File: src/rtl/dispense_controller.sv
// Execution side of the fluid dispenser: takes one priced order, collects coins,
// opens the selected valve for a timed interval per litre and owns the stock levels.
module dispense_controller #(
    parameter int unsigned WATER_INIT      = 100,
    parameter int unsigned JUICE_INIT      = 80,
    parameter int unsigned CHEM_INIT       = 60,
    parameter int unsigned TICKS_PER_LITRE = 4,
    parameter int unsigned PAY_TIMEOUT     = 255
) (
    input  logic        clk,
    input  logic        reset,
    input  logic        req_valid,
    output logic        req_ready,
    input  logic [1:0]  fluid_type,
    input  logic [7:0]  volume_l,
    input  logic [15:0] amount_due,
    input  logic        coin_valid,
    input  logic [7:0]  coin_value,
    input  logic        cancel,
    output logic [2:0]  valve_open,
    output logic        busy,
    output logic        done,
    output logic [2:0]  status,
    output logic [15:0] change,
    output logic [15:0] refund,
    output logic [15:0] stock_water,
    output logic [15:0] stock_juice,
    output logic [15:0] stock_chem
);

    // state      | meaning
    // S_IDLE     | ready for an order; rejects bad orders in place
    // S_PAY      | accumulating coins, watching cancel and the coin-free timer
    // S_DISPENSE | valve open, stock drops by one at the end of each litre
    // S_FINISH   | valve closed, done pulse with status OK
    typedef enum logic [1:0] {S_IDLE, S_PAY, S_DISPENSE, S_FINISH} state_t;

    localparam logic [2:0] ST_NONE      = 3'd0;
    localparam logic [2:0] ST_OK        = 3'd1;
    localparam logic [2:0] ST_ERR_TYPE  = 3'd2;
    localparam logic [2:0] ST_ERR_ZERO  = 3'd3;
    localparam logic [2:0] ST_ERR_STOCK = 3'd4;
    localparam logic [2:0] ST_CANCELLED = 3'd5;
    localparam logic [2:0] ST_TIMEOUT   = 3'd6;

    localparam int TW  = (TICKS_PER_LITRE > 1) ? $clog2(TICKS_PER_LITRE) : 1;
    localparam int TOW = $clog2(PAY_TIMEOUT + 1);

    state_t          r_state;
    logic            r_req_ready;
    logic            r_busy;
    logic            r_done;
    logic [2:0]      r_status;
    logic [2:0]      r_valve;
    logic [15:0]     r_change;
    logic [15:0]     r_refund;
    logic [15:0]     r_stock_water;
    logic [15:0]     r_stock_juice;
    logic [15:0]     r_stock_chem;
    logic [1:0]      r_fluid;
    logic [7:0]      r_litres;
    logic [15:0]     r_due;
    logic [15:0]     r_paid;
    logic [TW-1:0]   r_tick;
    logic [TOW-1:0]  r_tmo;

    logic [16:0]     w_paid_sum;
    logic [15:0]     w_paid_new;
    logic [15:0]     w_req_stock;

    function automatic logic [2:0] f_valve(input logic [1:0] f);
        case (f)
            2'b00:   f_valve = 3'b001;
            2'b01:   f_valve = 3'b010;
            2'b10:   f_valve = 3'b100;
            default: f_valve = 3'b000;
        endcase
    endfunction

    // Paid total including this cycle's coin, clamped at 0xFFFF.
    assign w_paid_sum = {1'b0, r_paid} + (coin_valid ? {9'd0, coin_value} : 17'd0);
    assign w_paid_new = w_paid_sum[16] ? 16'hFFFF : w_paid_sum[15:0];

    always_comb begin
        w_req_stock = 16'd0;
        case (fluid_type)
            2'b00:   w_req_stock = r_stock_water;
            2'b01:   w_req_stock = r_stock_juice;
            2'b10:   w_req_stock = r_stock_chem;
            default: w_req_stock = 16'd0;
        endcase
    end

    always_ff @(posedge clk) begin
        if (reset) begin
            r_state       <= S_IDLE;
            r_req_ready   <= 1'b1;
            r_busy        <= 1'b0;
            r_done        <= 1'b0;
            r_status      <= ST_NONE;
            r_valve       <= 3'b000;
            r_change      <= 16'd0;
            r_refund      <= 16'd0;
            r_stock_water <= 16'(WATER_INIT);
            r_stock_juice <= 16'(JUICE_INIT);
            r_stock_chem  <= 16'(CHEM_INIT);
            r_fluid       <= 2'b00;
            r_litres      <= 8'd0;
            r_due         <= 16'd0;
            r_paid        <= 16'd0;
            r_tick        <= '0;
            r_tmo         <= '0;
        end else begin
            r_done <= 1'b0;
            case (r_state)
                S_IDLE: begin
                    if (req_valid) begin
                        r_change <= 16'd0;
                        r_refund <= 16'd0;
                        if (fluid_type == 2'b11) begin
                            r_status <= ST_ERR_TYPE;
                            r_done   <= 1'b1;
                        end else if (volume_l == 8'd0) begin
                            r_status <= ST_ERR_ZERO;
                            r_done   <= 1'b1;
                        end else if ({8'd0, volume_l} > w_req_stock) begin
                            r_status <= ST_ERR_STOCK;
                            r_done   <= 1'b1;
                        end else begin
                            r_status    <= ST_NONE;
                            r_fluid     <= fluid_type;
                            r_litres    <= volume_l;
                            r_due       <= amount_due;
                            r_paid      <= 16'd0;
                            r_tick      <= TW'(TICKS_PER_LITRE - 1);
                            r_tmo       <= TOW'(PAY_TIMEOUT);
                            r_req_ready <= 1'b0;
                            r_busy      <= 1'b1;
                            if (amount_due == 16'd0) begin
                                r_state <= S_DISPENSE;
                                r_valve <= f_valve(fluid_type);
                            end else begin
                                r_state <= S_PAY;
                            end
                        end
                    end
                end
                S_PAY: begin
                    r_paid <= w_paid_new;
                    r_tmo  <= coin_valid ? TOW'(PAY_TIMEOUT) : r_tmo - TOW'(1);
                    // Cancel outranks a coin that would complete the payment.
                    if (cancel || (!coin_valid && r_tmo == TOW'(1))) begin
                        r_refund    <= w_paid_new;
                        r_status    <= cancel ? ST_CANCELLED : ST_TIMEOUT;
                        r_done      <= 1'b1;
                        r_paid      <= 16'd0;
                        r_state     <= S_IDLE;
                        r_req_ready <= 1'b1;
                        r_busy      <= 1'b0;
                    end else if (w_paid_new >= r_due) begin
                        r_change <= w_paid_new - r_due;
                        r_state  <= S_DISPENSE;
                        r_valve  <= f_valve(r_fluid);
                    end
                end
                S_DISPENSE: begin
                    if (r_tick == '0) begin
                        r_tick   <= TW'(TICKS_PER_LITRE - 1);
                        r_litres <= r_litres - 8'd1;
                        case (r_fluid)
                            2'b00:   r_stock_water <= r_stock_water - 16'd1;
                            2'b01:   r_stock_juice <= r_stock_juice - 16'd1;
                            default: r_stock_chem  <= r_stock_chem - 16'd1;
                        endcase
                        if (r_litres == 8'd1) begin
                            r_state  <= S_FINISH;
                            r_valve  <= 3'b000;
                            r_done   <= 1'b1;
                            r_status <= ST_OK;
                        end
                    end else begin
                        r_tick <= r_tick - TW'(1);
                    end
                end
                S_FINISH: begin
                    r_state     <= S_IDLE;
                    r_req_ready <= 1'b1;
                    r_busy      <= 1'b0;
                end
                default: r_state <= S_IDLE;
            endcase
        end
    end

    assign req_ready   = r_req_ready;
    assign busy        = r_busy;
    assign done        = r_done;
    assign status      = r_status;
    assign valve_open  = r_valve;
    assign change      = r_change;
    assign refund      = r_refund;
    assign stock_water = r_stock_water;
    assign stock_juice = r_stock_juice;
    assign stock_chem  = r_stock_chem;

endmodule

File: config.mk
export PLATFORM = ihp-sg13g2
export DESIGN_NAME = dispense_controller
export DESIGN_NICKNAME = d
export VERILOG_FILES = /design/src/rtl/dispense_controller.sv
export SDC_FILE = /design/constraint.sdc
export NUM_CORES = 1
export LEC_CHECK = 0
export BUFFER_PORTS_ARGS = -buffer_cell sg13g2_buf_2
export CAP_MARGIN = 40
export CORE_AREA = 25 25 284 287
export DETAILED_ROUTE_END_ITERATION = 16
export DIE_AREA = 0 0 309 312
export PLACE_DENSITY = 0.44
export SETUP_SLACK_MARGIN = 0.4
export SYNTH_ARGS = -nofsm -noshare
export SYNTH_HDL_FRONTEND = slang
export SYNTH_SLANG_ARGS = --single-unit
File: constraint.sdc
create_clock -name clk -period 3.44 [get_ports clk]
set_clock_uncertainty 0.2 [all_clocks]
set_input_delay 0.344 -clock clk [delete_from_list [all_inputs] [get_ports clk]]
set_output_delay 0.344 -clock clk [all_outputs]
set_load 0.02 [all_outputs]
After elaboration in Yosys (flattened, before gate mapping)
Cells that the tools add are included.
{"block": "classes", "muxes": 84, "reduce_logical": 27, "addsub": 8, "magnitude_cmp": 2, "eq_ne": 21, "n_bitwise": 4}
{"operator": "$mux 16", "count": 10}
{"operator": "$pmux 16 s2", "count": 3}
{"operator": "$mux 8", "count": 11}
{"operator": "$mux 3", "count": 16}
{"operator": "$pmux 16 s3", "count": 1}
{"operator": "$sub 16x1->16 const B", "count": 3}
{"operator": "$pmux 3 s3", "count": 4}
{"operator": "$pmux 8 s2", "count": 2}
{"operator": "$mux 2", "count": 15}
{"operator": "$ne 2x2->1 const B", "count": 10}
{"operator": "$reduce_and 5->1", "count": 4}
{"operator": "$add 16x8->17", "count": 1}
{"operator": "$mux 1", "count": 17}
{"operator": "$eq 8x1->1 const B", "count": 2}
{"operator": "$ge 16x16->1", "count": 1}
{"operator": "$gt 8x16->1", "count": 1}
{"operator": "$logic_not 16->1", "count": 1}
{"operator": "$sub 16x16->16", "count": 1}
{"operator": "$sub 8x1->8 const B", "count": 2}
{"operator": "$reduce_and 3->1", "count": 4}
{"operator": "$reduce_and 6->1", "count": 2}
{"operator": "$eq 2x2->1 const B", "count": 5}
{"operator": "$reduce_and 10->1", "count": 1}
{"operator": "$pmux 1 s3", "count": 3}
{"operator": "16 further kinds", "count": 26}
{"block": "word_totals", "word_cells": 163, "out_inout_bits": 89, "input_bits": 39, "reg_bits": 143}

Depth between registers and ports, before layout
Gate-level depths: netlist of the first run.
{"block": "logic_depth", "depth_word": 8, "depth_mapped": 22, "mapped_depth_nobuf": 14}

Worst setup path after synthesis of the first run
OpenSTA, ideal clock, no wires.
{"block": "synth_path", "path_type": "input -> register", "from": "input port coin_value[1]", "to": "register r_change[11] (netlist: change[11])", "stages": 18, "required_ns": 3.120, "setup_ns": 0.120, "t_arrival_ns": 2.608, "n_path_buf": 5, "setup_slack_ns": 0.512, "cell_sequence": "buf_8 > a22oi_1 > buf_4 > o21ai_1 > a221oi_1 > nor4_2 > o21ai_1 > mux2_1 > a221oi_1 > nand4_1 > or4_1 > buf_4 > a221oi_1 > a21o_2 > buf_8 > buf_16 > a22oi_1 > nor2_2"}
{"block": "synth_between", "elab_chain_cells": 7, "elab_cells_between_ends": 10, "cone_classes": "add/sub: 2; order compare: 1; eq/ne: 1; mux: 5; reduce/logical: 1"}
{"item": "start: declaration", "line_no": "18", "text": "input logic [7:0] coin_value,"}
{"item": "$mux 8 (*)", "line_no": "81", "text": "assign w_paid_sum = {1'b0, r_paid} + (coin_valid ? {9'd0, coin_value} : 17'd0);"}
{"item": "$add 16x8->17 (*)", "line_no": "81"}
{"item": "$mux 16 (*)", "line_no": "82", "text": "assign w_paid_new = w_paid_sum[16] ? 16'hFFFF : w_paid_sum[15:0];"}
{"item": "$sub 16x16->16", "line_no": "161", "text": "r_change <= w_paid_new - r_due;"}
{"item": "$mux 16", "line_no": "160", "text": "end else if (w_paid_new >= r_due) begin"}
{"item": "$mux 16", "line_no": "152", "text": "if (cancel || (!coin_valid && r_tmo == TOW'(1))) begin"}
{"item": "$pmux 16 s2", "line_no": "115", "text": "case (r_state)"}
{"item": "end signal: assignment", "line_no": "161"}
{"item": "end: declaration", "line_no": "55", "text": "logic [15:0] r_change;"}
Mark *: on every way between the ends. The rest lies on a longest branch, timed or not. The select of a mux whose other input is x is not followed.
A chain may end at the register's enable or synchronous reset.

Worst setup path after layout of the first run
{"block": "layout_path", "from": "register r_paid[1]", "to": "register r_change[14] (netlist: change[14])"}
{"block": "layout_between", "elab_chain_cells": 6, "elab_cells_between_ends": 9, "cone_classes": "add/sub: 2; order compare: 1; eq/ne: 1; mux: 4; reduce/logical: 1"}
{"item": "start: declaration", "line_no": "63", "text": "logic [15:0] r_paid;"}
{"item": "start signal: assignment", "line_no": "149", "text": "r_paid <= w_paid_new;"}
{"item": "$add 16x8->17 (*)", "line_no": "81"}
{"item": "$mux 16 (*)", "line_no": "82"}
{"item": "$sub 16x16->16", "line_no": "161"}
{"item": "$mux 16", "line_no": "160"}
{"item": "$mux 16", "line_no": "152"}
{"item": "$pmux 16 s2", "line_no": "115"}
Marked as above.

==> results of run 1 <==
-- cells in the mapped netlist, drive strengths merged (38+ instances only) --
master    n
nand2    87
nand3    44
and2     49
nor3     38
xnor2    42
o21ai    63
a21oi    85
nor2    145
inv      47
buf      94
dfrbpq  143
mux2     41
a22oi    50
-- repair_timing --
item	CTS	global route
setup buffers	20	36
pin swaps	15	50
gates resized for setup	10	23
setup endpoints to repair	20	24
hold buffers	2	0
hold endpoints to repair	5	0
-- worst paths after layout --
kind | cells after the start | slack (ps) | from | endpoint
max | 15 | 400 | r_paid[1] | change[14]
min | 3 | 40 | amount_due[9] | r_due[9]
min reg2reg | 2 | 100 | valve_open[2] | valve_open[2]
max reg2reg | 15 | 400 | r_paid[1] | change[14]
-- registers in the layout, indices dropped and copies added, names as in the netlist --
register and flops:
stock_water 16, r_paid 16, done 1, r_tmo 8, busy 1, stock_juice 16, r_state 2, r_due 16
req_ready 1, status 3, valve_open 3, r_tick 2, refund 16, stock_chem 16, r_fluid 2, change 16
r_litres 8
-- metal layers --
| layer | vias up | wire, um |
|---|---|---|
| Metal5 | - | 0 |
| Metal4 | 0 | 972 |
| Metal3 | 139 | 21400 |
| Metal2 | 3945 | 21500 |
| Metal1 | 4578 | - |
-- cell type report --
type | instances | area (sq um)
Fill cell | 4537 | 45800
Multi-Input combinational cell | 834 | 8490
Sequential cell | 143 | 7010
Timing Repair Buffer | 259 | 2210
Clock buffer | 49 | 1500
Tie cell | 143 | 1040
Inverter | 47 | 258
Clock inverter | 15 | 81.6
-- worst max-delay path, cell delays in order (launching register included) --
cell and delay (ps):
dfrbpq_2 210, a22oi_1 130, buf_2 120, or3_1 170, a21oi_2 90, mux2_1 190, a221oi_1 220, a22oi_1 180
a221oi_1 300, nor4_2 100, or4_1 300, a21o_1 200, a221oi_1 220, xor2_1 160, a22oi_1 80, nor2_2 50
-- stage by stage --
| step | hold slack, ps | util |
|---|---|---|
| global placement | 83.6 | 0.277 |
| floorplan | 89.9 | - |
| finish | 41.1 | 0.310 |
| CTS | 7.93 | 0.304 |
| detailed placement | 94.0 | 0.277 |
| global route | 12.9 | 0.310 |
-- power groups by stage --
stage	clock, uW	sequential, uW	combinational [uW]
floorplan	0	2330	281
global placement	0	2340	388
detailed placement	0	2340	386
CTS	2080	2320	397
global route	2160	2330	460
finish	2050	2320	410
-- logic make-up (layout without fill, tap and decap cells) --
| kind of cell | count (synthesis) | count (layout) | synth area share |
|---|---|---|---|
| AOI/OAI and AO/OA | 238 | 238 | 0.149 |
| buffers and inverters | 141 | 370 | 0.0695 |
| and+or+nand+nor | 501 | 501 | 0.266 |
| xor gates and xnor gates | 54 | 54 | 0.0473 |
| muxes | 41 | 41 | 0.0449 |
| other | 1 | 143 | 0.000438 |
| DFF | 143 | 143 | 0.423 |
==> flow_metrics.py, run 1 <==
metrics = {
    "detailed_routing": {
        "first_pass_iters": 4,
        "drt_first_iter_violations": 489,
        "drc": 0,
        "via_count": 8662,
        "ant_nets": 0,
        "postRouteWirelength_um": 43900,
        "vias_per_cell": 5.81,
        "post_drt_wl_per_cell_um": 29.5,
    },
    "grt": {
        "metal3_usage": 0.106,
        "grt_pass1_wl_um": 64600,
        "gr-usage-metal4": 0.00101,
        "antenna_found_initial": 0,
        "gr-total-overflow": 0,
        "grt_max_degree": 17,
        "grt_pass1_vias": 8829,
        "grt_usage": 0.0590,
        "grt_use_metal2": 0.131,
        "busiest_layer": "Metal2",
    },
    "cells_and_area": {
        "stdcell_count": 1490,
        "drive_above_1_share": 0.153,
        "mostFrequentLayoutCells": "143 x tiehi, 141 x dfrbpq_1, 141 x buf_2",
        "design_area_sq_mm": 0.0206,
        "insertedDiodeCount": 0,
        "nets": 1516,
        "final_common_cell": "tiehi",
        "area_growth_syn_to_layout_pct": 24.4,
    },
    "worst_setup_path": {
        "startpoint_type": "flop",
        "critPathRequiredTime_ps": 3490,
        "critical_path_class": "reg -> reg",
        "arrival_ps": 3090,
        "crit_path_end_kind": "flop",
        "crit_fanout": 6,
    },
    "synthesis": {
        "synth_top_area_frac": 0.423,
        "syn-cell-area_sq_mm": 0.0166,
        "synth_cell_types": 38,
        "syn_area_per_cell_sq_um": 14.8,
        "synthCells": 1119,
        "ys.flop_type": "dfrbpq_1",
        "synth_top_area_cell": "dfrbpq_1",
        "synth-seq-area-share": 0.423,
        "yosys_warnings": 1,
        "synth.area.top_cells": "dfrbpq_1 42%, nor2_1 6.1%, a21oi_1 4.5%",
        "synth-seq-cells": 143,
    },
    "sta": {
        "grt_setup_unrepaired": "true",
        "worst_pin_slew_ps": 508,
        "finalMaxSlewViolations": 0,
        "final.period_utilization": 0.882,
        "maxSlewHeadroom": 0.797,
        "fin_setup_tns_ps": 0,
        "final-setup-viol-count": 0,
        "fmax_mhz": 329,
        "hold_viol_final": 0,
        "min_period_ps": 3040,
        "drv_fanout": 1,
        "fin_ws_ps": 404,
    },
    "pwr": {
        "p_total_uw": 4780,
        "p_leak_uw": 2.94,
        "p_clk_frac": 0.428,
        "p_int_uw": 3840,
        "power.share.sequential": 0.486,
        "vdd_drop_max_v": 0.00993,
        "p_switching_uw": 934,
        "power.density_mw_per_mm2": 232,
        "switching_share": 0.195,
        "power_frac_comb": 0.086,
    },
    "die": {
        "die_area_sq_mm": 0.0964,
        "boundaryPins": 128,
        "core-area_sq_mm": 0.0664,
        "rows": 68,
        "die_h_um": 312,
        "num_tap_cells": 0,
        "die_w_um": 309,
        "start_util": 0.249,
    },
    "clocking": {
        "clkTransAtPathRegs_ps": 30,
        "clk_latency_ps": 380,
        "clock-sinks": 143,
        "cts_tree": "done",
        "cts_max_level": 5,
        "cts_buffers": 49,
        "clk_path_buf_depth": 3,
        "clockRootBuffer": "buf_8",
    },
    "placement": {
        "place_inst": 1368,
        "dp_hpwl_um": 35100,
        "portBuffers": 127,
        "gp_congestion": 0.521,
        "pre_cts_slack_ps": 40.3,
        "placed_cell_area_sq_mm": 0.0184,
    },
    "status": {
        "status": "complete, but fails checks",
        "failed_checks": "fanout limit",
    },
    "worst_hold_path": {
        "hold_path.class": "in -> reg",
    },
    "job": {
        "cap_violations": 0,
    },
}
Note: power is estimated with default switching activity, not from simulation.
==> inputs of run 2 (changes only) <==
Settings changed: CORE_AREA 25 25 284 287 to 25 25 202 205, DIE_AREA 0 0 309 312 to 0 0 227 230, GPL_TIMING_DRIVEN set to 0, PLACE_DENSITY 0.44 to 0.79.
==> flow_metrics.py, run 2 (synthesis gave the netlist of run 1 again) <==
metrics = {
    "status": {
        "status": "complete, but fails checks",
        "failed_checks": "fanout limit",
    },
    "cells_and_area": {
        "regArea_sq_mm": 0.00701,
        "drive_above_1_share": 0.170,
        "design_area_sq_mm": 0.0218,
        "final_common_cell": "buf_1",
        "nets": 1619,
        "num-fill-cells": 1521,
        "utilization": 0.695,
        "insertedDiodeCount": 0,
        "mostFrequentLayoutCells": "188 x buf_1, 154 x buf_2, 143 x tiehi",
        "multi_input_area_sq_mm": 0.00858,
        "area_growth_syn_to_layout_pct": 31.4,
    },
    "die": {
        "die_w_um": 227,
        "num_tap_cells": 0,
        "die_h_um": 230,
        "start_util": 0.529,
        "die_area_sq_mm": 0.0522,
        "rows": 47,
        "core-area_sq_mm": 0.0313,
        "boundaryPins": 128,
    },
    "pwr": {
        "p_leak_uw": 0.735,
        "vdd_drop_max_v": 0.00384,
        "power.density_mw_per_mm2": 222,
    },
    "grt": {
        "grt_max_degree": 17,
        "grt_pass1_vias": 8977,
        "gr-usage-metal4": 0.0112,
        "antenna_found_initial": 0,
        "grt_pass1_wl_um": 63100,
        "grt_use_metal2": 0.271,
        "gr-total-overflow": 0,
        "metal3_usage": 0.161,
        "grt_usage": 0.107,
        "busiest_layer": "Metal2",
    },
    "clocking": {
        "hold_buffers": 0,
        "cts_max_level": 5,
        "clockRootBuffer": "buf_8",
        "clk_latency_ps": 370,
        "cts_buffers": 49,
        "clk_path_buf_depth": 3,
        "cts_tree": "done",
        "clkTransAtPathRegs_ps": 30,
        "clock-sinks": 143,
    },
    "job": {
        "cap_violations": 0,
    },
    "detailed_routing": {
        "vias_per_cell": 6.12,
        "drt_first_iter_violations": 837,
        "ant_nets": 0,
        "via_count": 9751,
        "drc": 0,
        "first_pass_iters": 7,
        "postRouteWirelength_um": 44300,
        "post_drt_wl_per_cell_um": 27.8,
    },
    "worst_hold_path": {
        "whs_endpoint": "r_due[13]",
        "hold_depth": 3,
        "hold_path.class": "in -> reg",
        "worstHoldStart": "amount_due[13]",
    },
    "worst_setup_path": {
        "crit_fanout": 5,
        "arrival_ps": 3470,
        "reg2reg_depth": 32,
        "critical_path.top_delay_family": "buffers and inverters",
        "cp_num_buf_inv": 20,
        "critPathRequiredTime_ps": 3490,
        "timing.rr.start": "r_paid[1]",
        "max_stage_delay_ps": 200,
        "startpoint_type": "flop",
        "crit_path_end_kind": "flop",
        "cp_slowest_cell": "dfrbpq_2",
        "r2r_end": "change[5]",
        "critPathMostFrequentCell": "buf_1",
        "critical_path_class": "reg -> reg",
        "reg2reg_slack_ps": 10,
    },
    "placement": {
        "placed_cell_area_sq_mm": 0.0190,
        "dp_hpwl_um": 33000,
        "gp_congestion": 0.514,
        "portBuffers": 119,
        "pre_cts_slack_ps": -244,
    },
    "sta": {
        "whs_ps": 47.5,
        "finalMaxSlewViolations": 0,
        "fmax_mhz": 292,
        "final-setup-viol-count": 0,
        "min_period_ps": 3430,
        "fin_setup_tns_ps": 0,
        "worst_pin_slew_ps": 436,
        "hold_viol_final": 0,
        "fin_ws_ps": 13.0,
        "drv_fanout": 1,
        "final.period_utilization": 0.996,
        "grt_setup_unrepaired": "true",
        "maxSlewHeadroom": 0.826,
    },
}
run 2: how the worst max path moves through the flow:
stage,from,end,slack (ps),depth (start not counted)
after floorplan,coin_value[1],change[11],510,18
after global placement,coin_value[0],change[14],10,18
after detailed placement,coin_value[0],change[14],-240,19
after CTS,r_paid[1],change[5],320,32
after global routing,r_paid[1],change[5],-150,32
final,r_paid[1],change[5],10,32
run 2: through the flow:
step | total power [uW] | std cells
global placement | 2720 | 1380
CTS | 4790 | 1550
detailed placement | 2750 | 1421
floorplan | 2620 | 1261
finish | 4830 | 1593
global route | 4960 | 1593
run 2: routing by layer:
layer	share of wire	routed length [um]
Metal5	0.00083	37
Metal4	0.11	4670
Metal3	0.42	18500
Metal2	0.48	21100
run 2: repair_timing:
item / CTS / global route
gates resized for setup: 26 / 43
pin swaps: 39 / 36
endpoints found under the setup margin: 21 / 29
setup buffers: 65 / 43
run 2: power breakdown:
part / switching [uW] / total, uW / internal [uW]
clock: 622 / 2010 / 1390
combinational: 301 / 499 / 198
sequential: 22.2 / 2320 / 2290
run 2: area by class of cell:
class | count | share of cell area
Buffer | 94 | 0.0429
Clock buffer | 49 | 0.0691
Clock inverter | 15 | 0.00375
Inverter | 47 | 0.0118
Multi-Input combinational cell | 834 | 0.394
Sequential cell | 143 | 0.322
Tie cell | 143 | 0.0477
Timing Repair Buffer | 268 | 0.108
run 2: worst reg2reg max path, delay by kind of cell, from the launching register on:
| family | cells | stage delay, ps |
|---|---|---|
| buffers and inverters | 20 | 1550 |
| AOI/OAI and AO/OA | 5 | 590 |
| muxes | 1 | 190 |
| DFF | 1 | 200 |
| and+or+nand+nor | 4 | 330 |
| xor gates and xnor gates | 2 | 250 |
==> inputs of run 3 (changes only) <==
Settings changed: MAX_ROUTING_LAYER set to Metal4.
==> flow_metrics.py, run 3 (synthesis gave the netlist of run 1 again) <==
metrics = {
    "cells_and_area": {
        "drive_above_1_share": 0.168,
        "mostFrequentLayoutCells": "193 x buf_1, 153 x buf_2, 143 x tiehi",
        "stdcell_count": 1597,
        "utilization": 0.696,
        "area_growth_syn_to_layout_pct": 31.6,
        "final_common_cell": "buf_1",
        "nets": 1623,
        "insertedDiodeCount": 0,
    },
    "sta": {
        "fin_setup_tns_ps": 0,
        "min_period_ps": 3370,
        "maxSlewHeadroom": 0.821,
        "worst_pin_slew_ps": 449,
        "drv_fanout": 1,
        "grt_setup_unrepaired": "true",
        "hold_viol_final": 0,
        "final.period_utilization": 0.980,
        "final-setup-viol-count": 0,
        "fmax_mhz": 296,
        "finalMaxSlewViolations": 0,
        "fin_ws_ps": 67.3,
    },
    "grt": {
        "antenna_found_initial": 0,
        "grt_usage": 0.149,
        "grt_max_degree": 17,
        "grt_pass1_vias": 9009,
        "grt_pass1_wl_um": 63300,
        "gr-total-overflow": 0,
    },
    "clocking": {
        "clock-sinks": 143,
        "cts_buffers": 49,
        "clk_latency_ps": 370,
        "cts_max_level": 5,
        "cts_tree": "done",
        "hold_buffers": 0,
        "clk_path_buf_depth": 3,
        "clockRootBuffer": "buf_8",
        "clkTransAtPathRegs_ps": 20,
    },
    "detailed_routing": {
        "drt_first_iter_violations": 906,
        "ant_nets": 0,
        "first_pass_iters": 5,
        "drc": 0,
        "post_drt_wl_per_cell_um": 27.7,
        "via_count": 9736,
        "vias_per_cell": 6.10,
        "postRouteWirelength_um": 44200,
    },
    "worst_setup_path": {
        "startpoint_type": "flop",
        "crit_fanout": 5,
        "critical_path_class": "reg -> reg",
        "critPathRequiredTime_ps": 3490,
        "crit_path_end_kind": "flop",
        "reg2reg_slack_ps": 70,
        "max_stage_delay_ps": 200,
        "arrival_ps": 3420,
        "critPathMostFrequentCell": "buf_1",
        "cp_slowest_cell": "dfrbpq_2",
    },
    "placement": {
        "dp_hpwl_um": 33000,
        "gp_congestion": 0.638,
        "place_inst": 1421,
        "pre_cts_slack_ps": -244,
        "portBuffers": 119,
    },
    "pwr": {
        "switching_share": 0.195,
        "vdd_drop_max_v": 0.00341,
        "p_clk_frac": 0.416,
        "power.share.sequential": 0.479,
        "p_total_uw": 4830,
        "p_int_uw": 3890,
        "power.density_mw_per_mm2": 222,
        "p_switching_uw": 942,
        "power_frac_comb": 0.104,
        "p_leak_uw": 0.738,
    },
    "die": {
        "die_area_sq_mm": 0.0522,
        "start_util": 0.529,
        "die_h_um": 230,
        "rows": 47,
        "num_tap_cells": 0,
        "core-area_sq_mm": 0.0313,
        "die_w_um": 227,
        "boundaryPins": 128,
    },
    "status": {
        "status": "complete, but fails checks",
        "failed_checks": "fanout limit",
    },
    "job": {
        "cap_violations": 0,
    },
    "worst_hold_path": {
        "hold_path.class": "in -> reg",
    },
}
[run 3: cell types whose count changed in the layout (fill, tap and decap cells not counted)]
cell / change
and4_2: -1
buf_2: -1
nand2_1: +1
and4_1: +1
buf_4: -1
buf_8: +1
nand2_2: -1
buf_1: +5
[run 3: cell type report]
type | count | area (sq um)
plain buffers | 94 | 913
clock inverters | 15 | 81.6
fillers | 1505 | 9510
multi-input cells | 834 | 8570
flip-flops and latches | 143 | 7010
tie cells | 143 | 1040
clock buffers | 49 | 1500
repair buffers | 272 | 2410
inverters | 47 | 258
[run 3: power groups by stage]
stage | clock (uW) | sequential (uW) | combinational, uW
after floorplan | 0 | 2330 | 281
after global placement | 0 | 2330 | 392
after detailed placement | 0 | 2330 | 418
after CTS | 2020 | 2320 | 452
after global routing | 2110 | 2320 | 547
final | 2010 | 2320 | 505
[run 3: worst paths after layout]
path | start | endpoint | depth (start not counted)
min | amount_due[13] | r_due[13] | 3
min reg2reg | refund[4] | refund[4] | 2
max reg2reg | r_paid[1] | change[5] | 32
max | r_paid[1] | change[5] | 32
[run 3: metal layers]
layer | wire [um] | vias up | global-route usage
Metal5 | 0 | - | -
Metal4 | 4260 | 0 | 0.0112
Metal2 | 21300 | 4350 | 0.271
Metal3 | 18600 | 588 | 0.161
Metal1 | - | 4798 | -
[run 3: per-stage QoR]
stage          hold WS, ps  instance area (sq um)
5_1_grt               9.09                  21800
2_1_floorplan         89.9                  17600
6_report              44.6                  21800
3_3_place_gp          86.8                  18700
4_1_cts               23.0                  21200
3_5_place_dp          91.4                  19000
[run 3: critical path, delay by kind of cell (launching register included)]
kind,cells,cell delay (ps)
mux,1,190
simple gates,4,350
compound gates,5,570
flops,1,200
buf+inv,20,1480
xor+xnor,2,240
[run 3: what timing repair did]
item	4_1_cts	5_1_grt
setup buffers	65	47
resized for setup	26	40
pin swaps	39	41
setup endpoints to repair	21	29
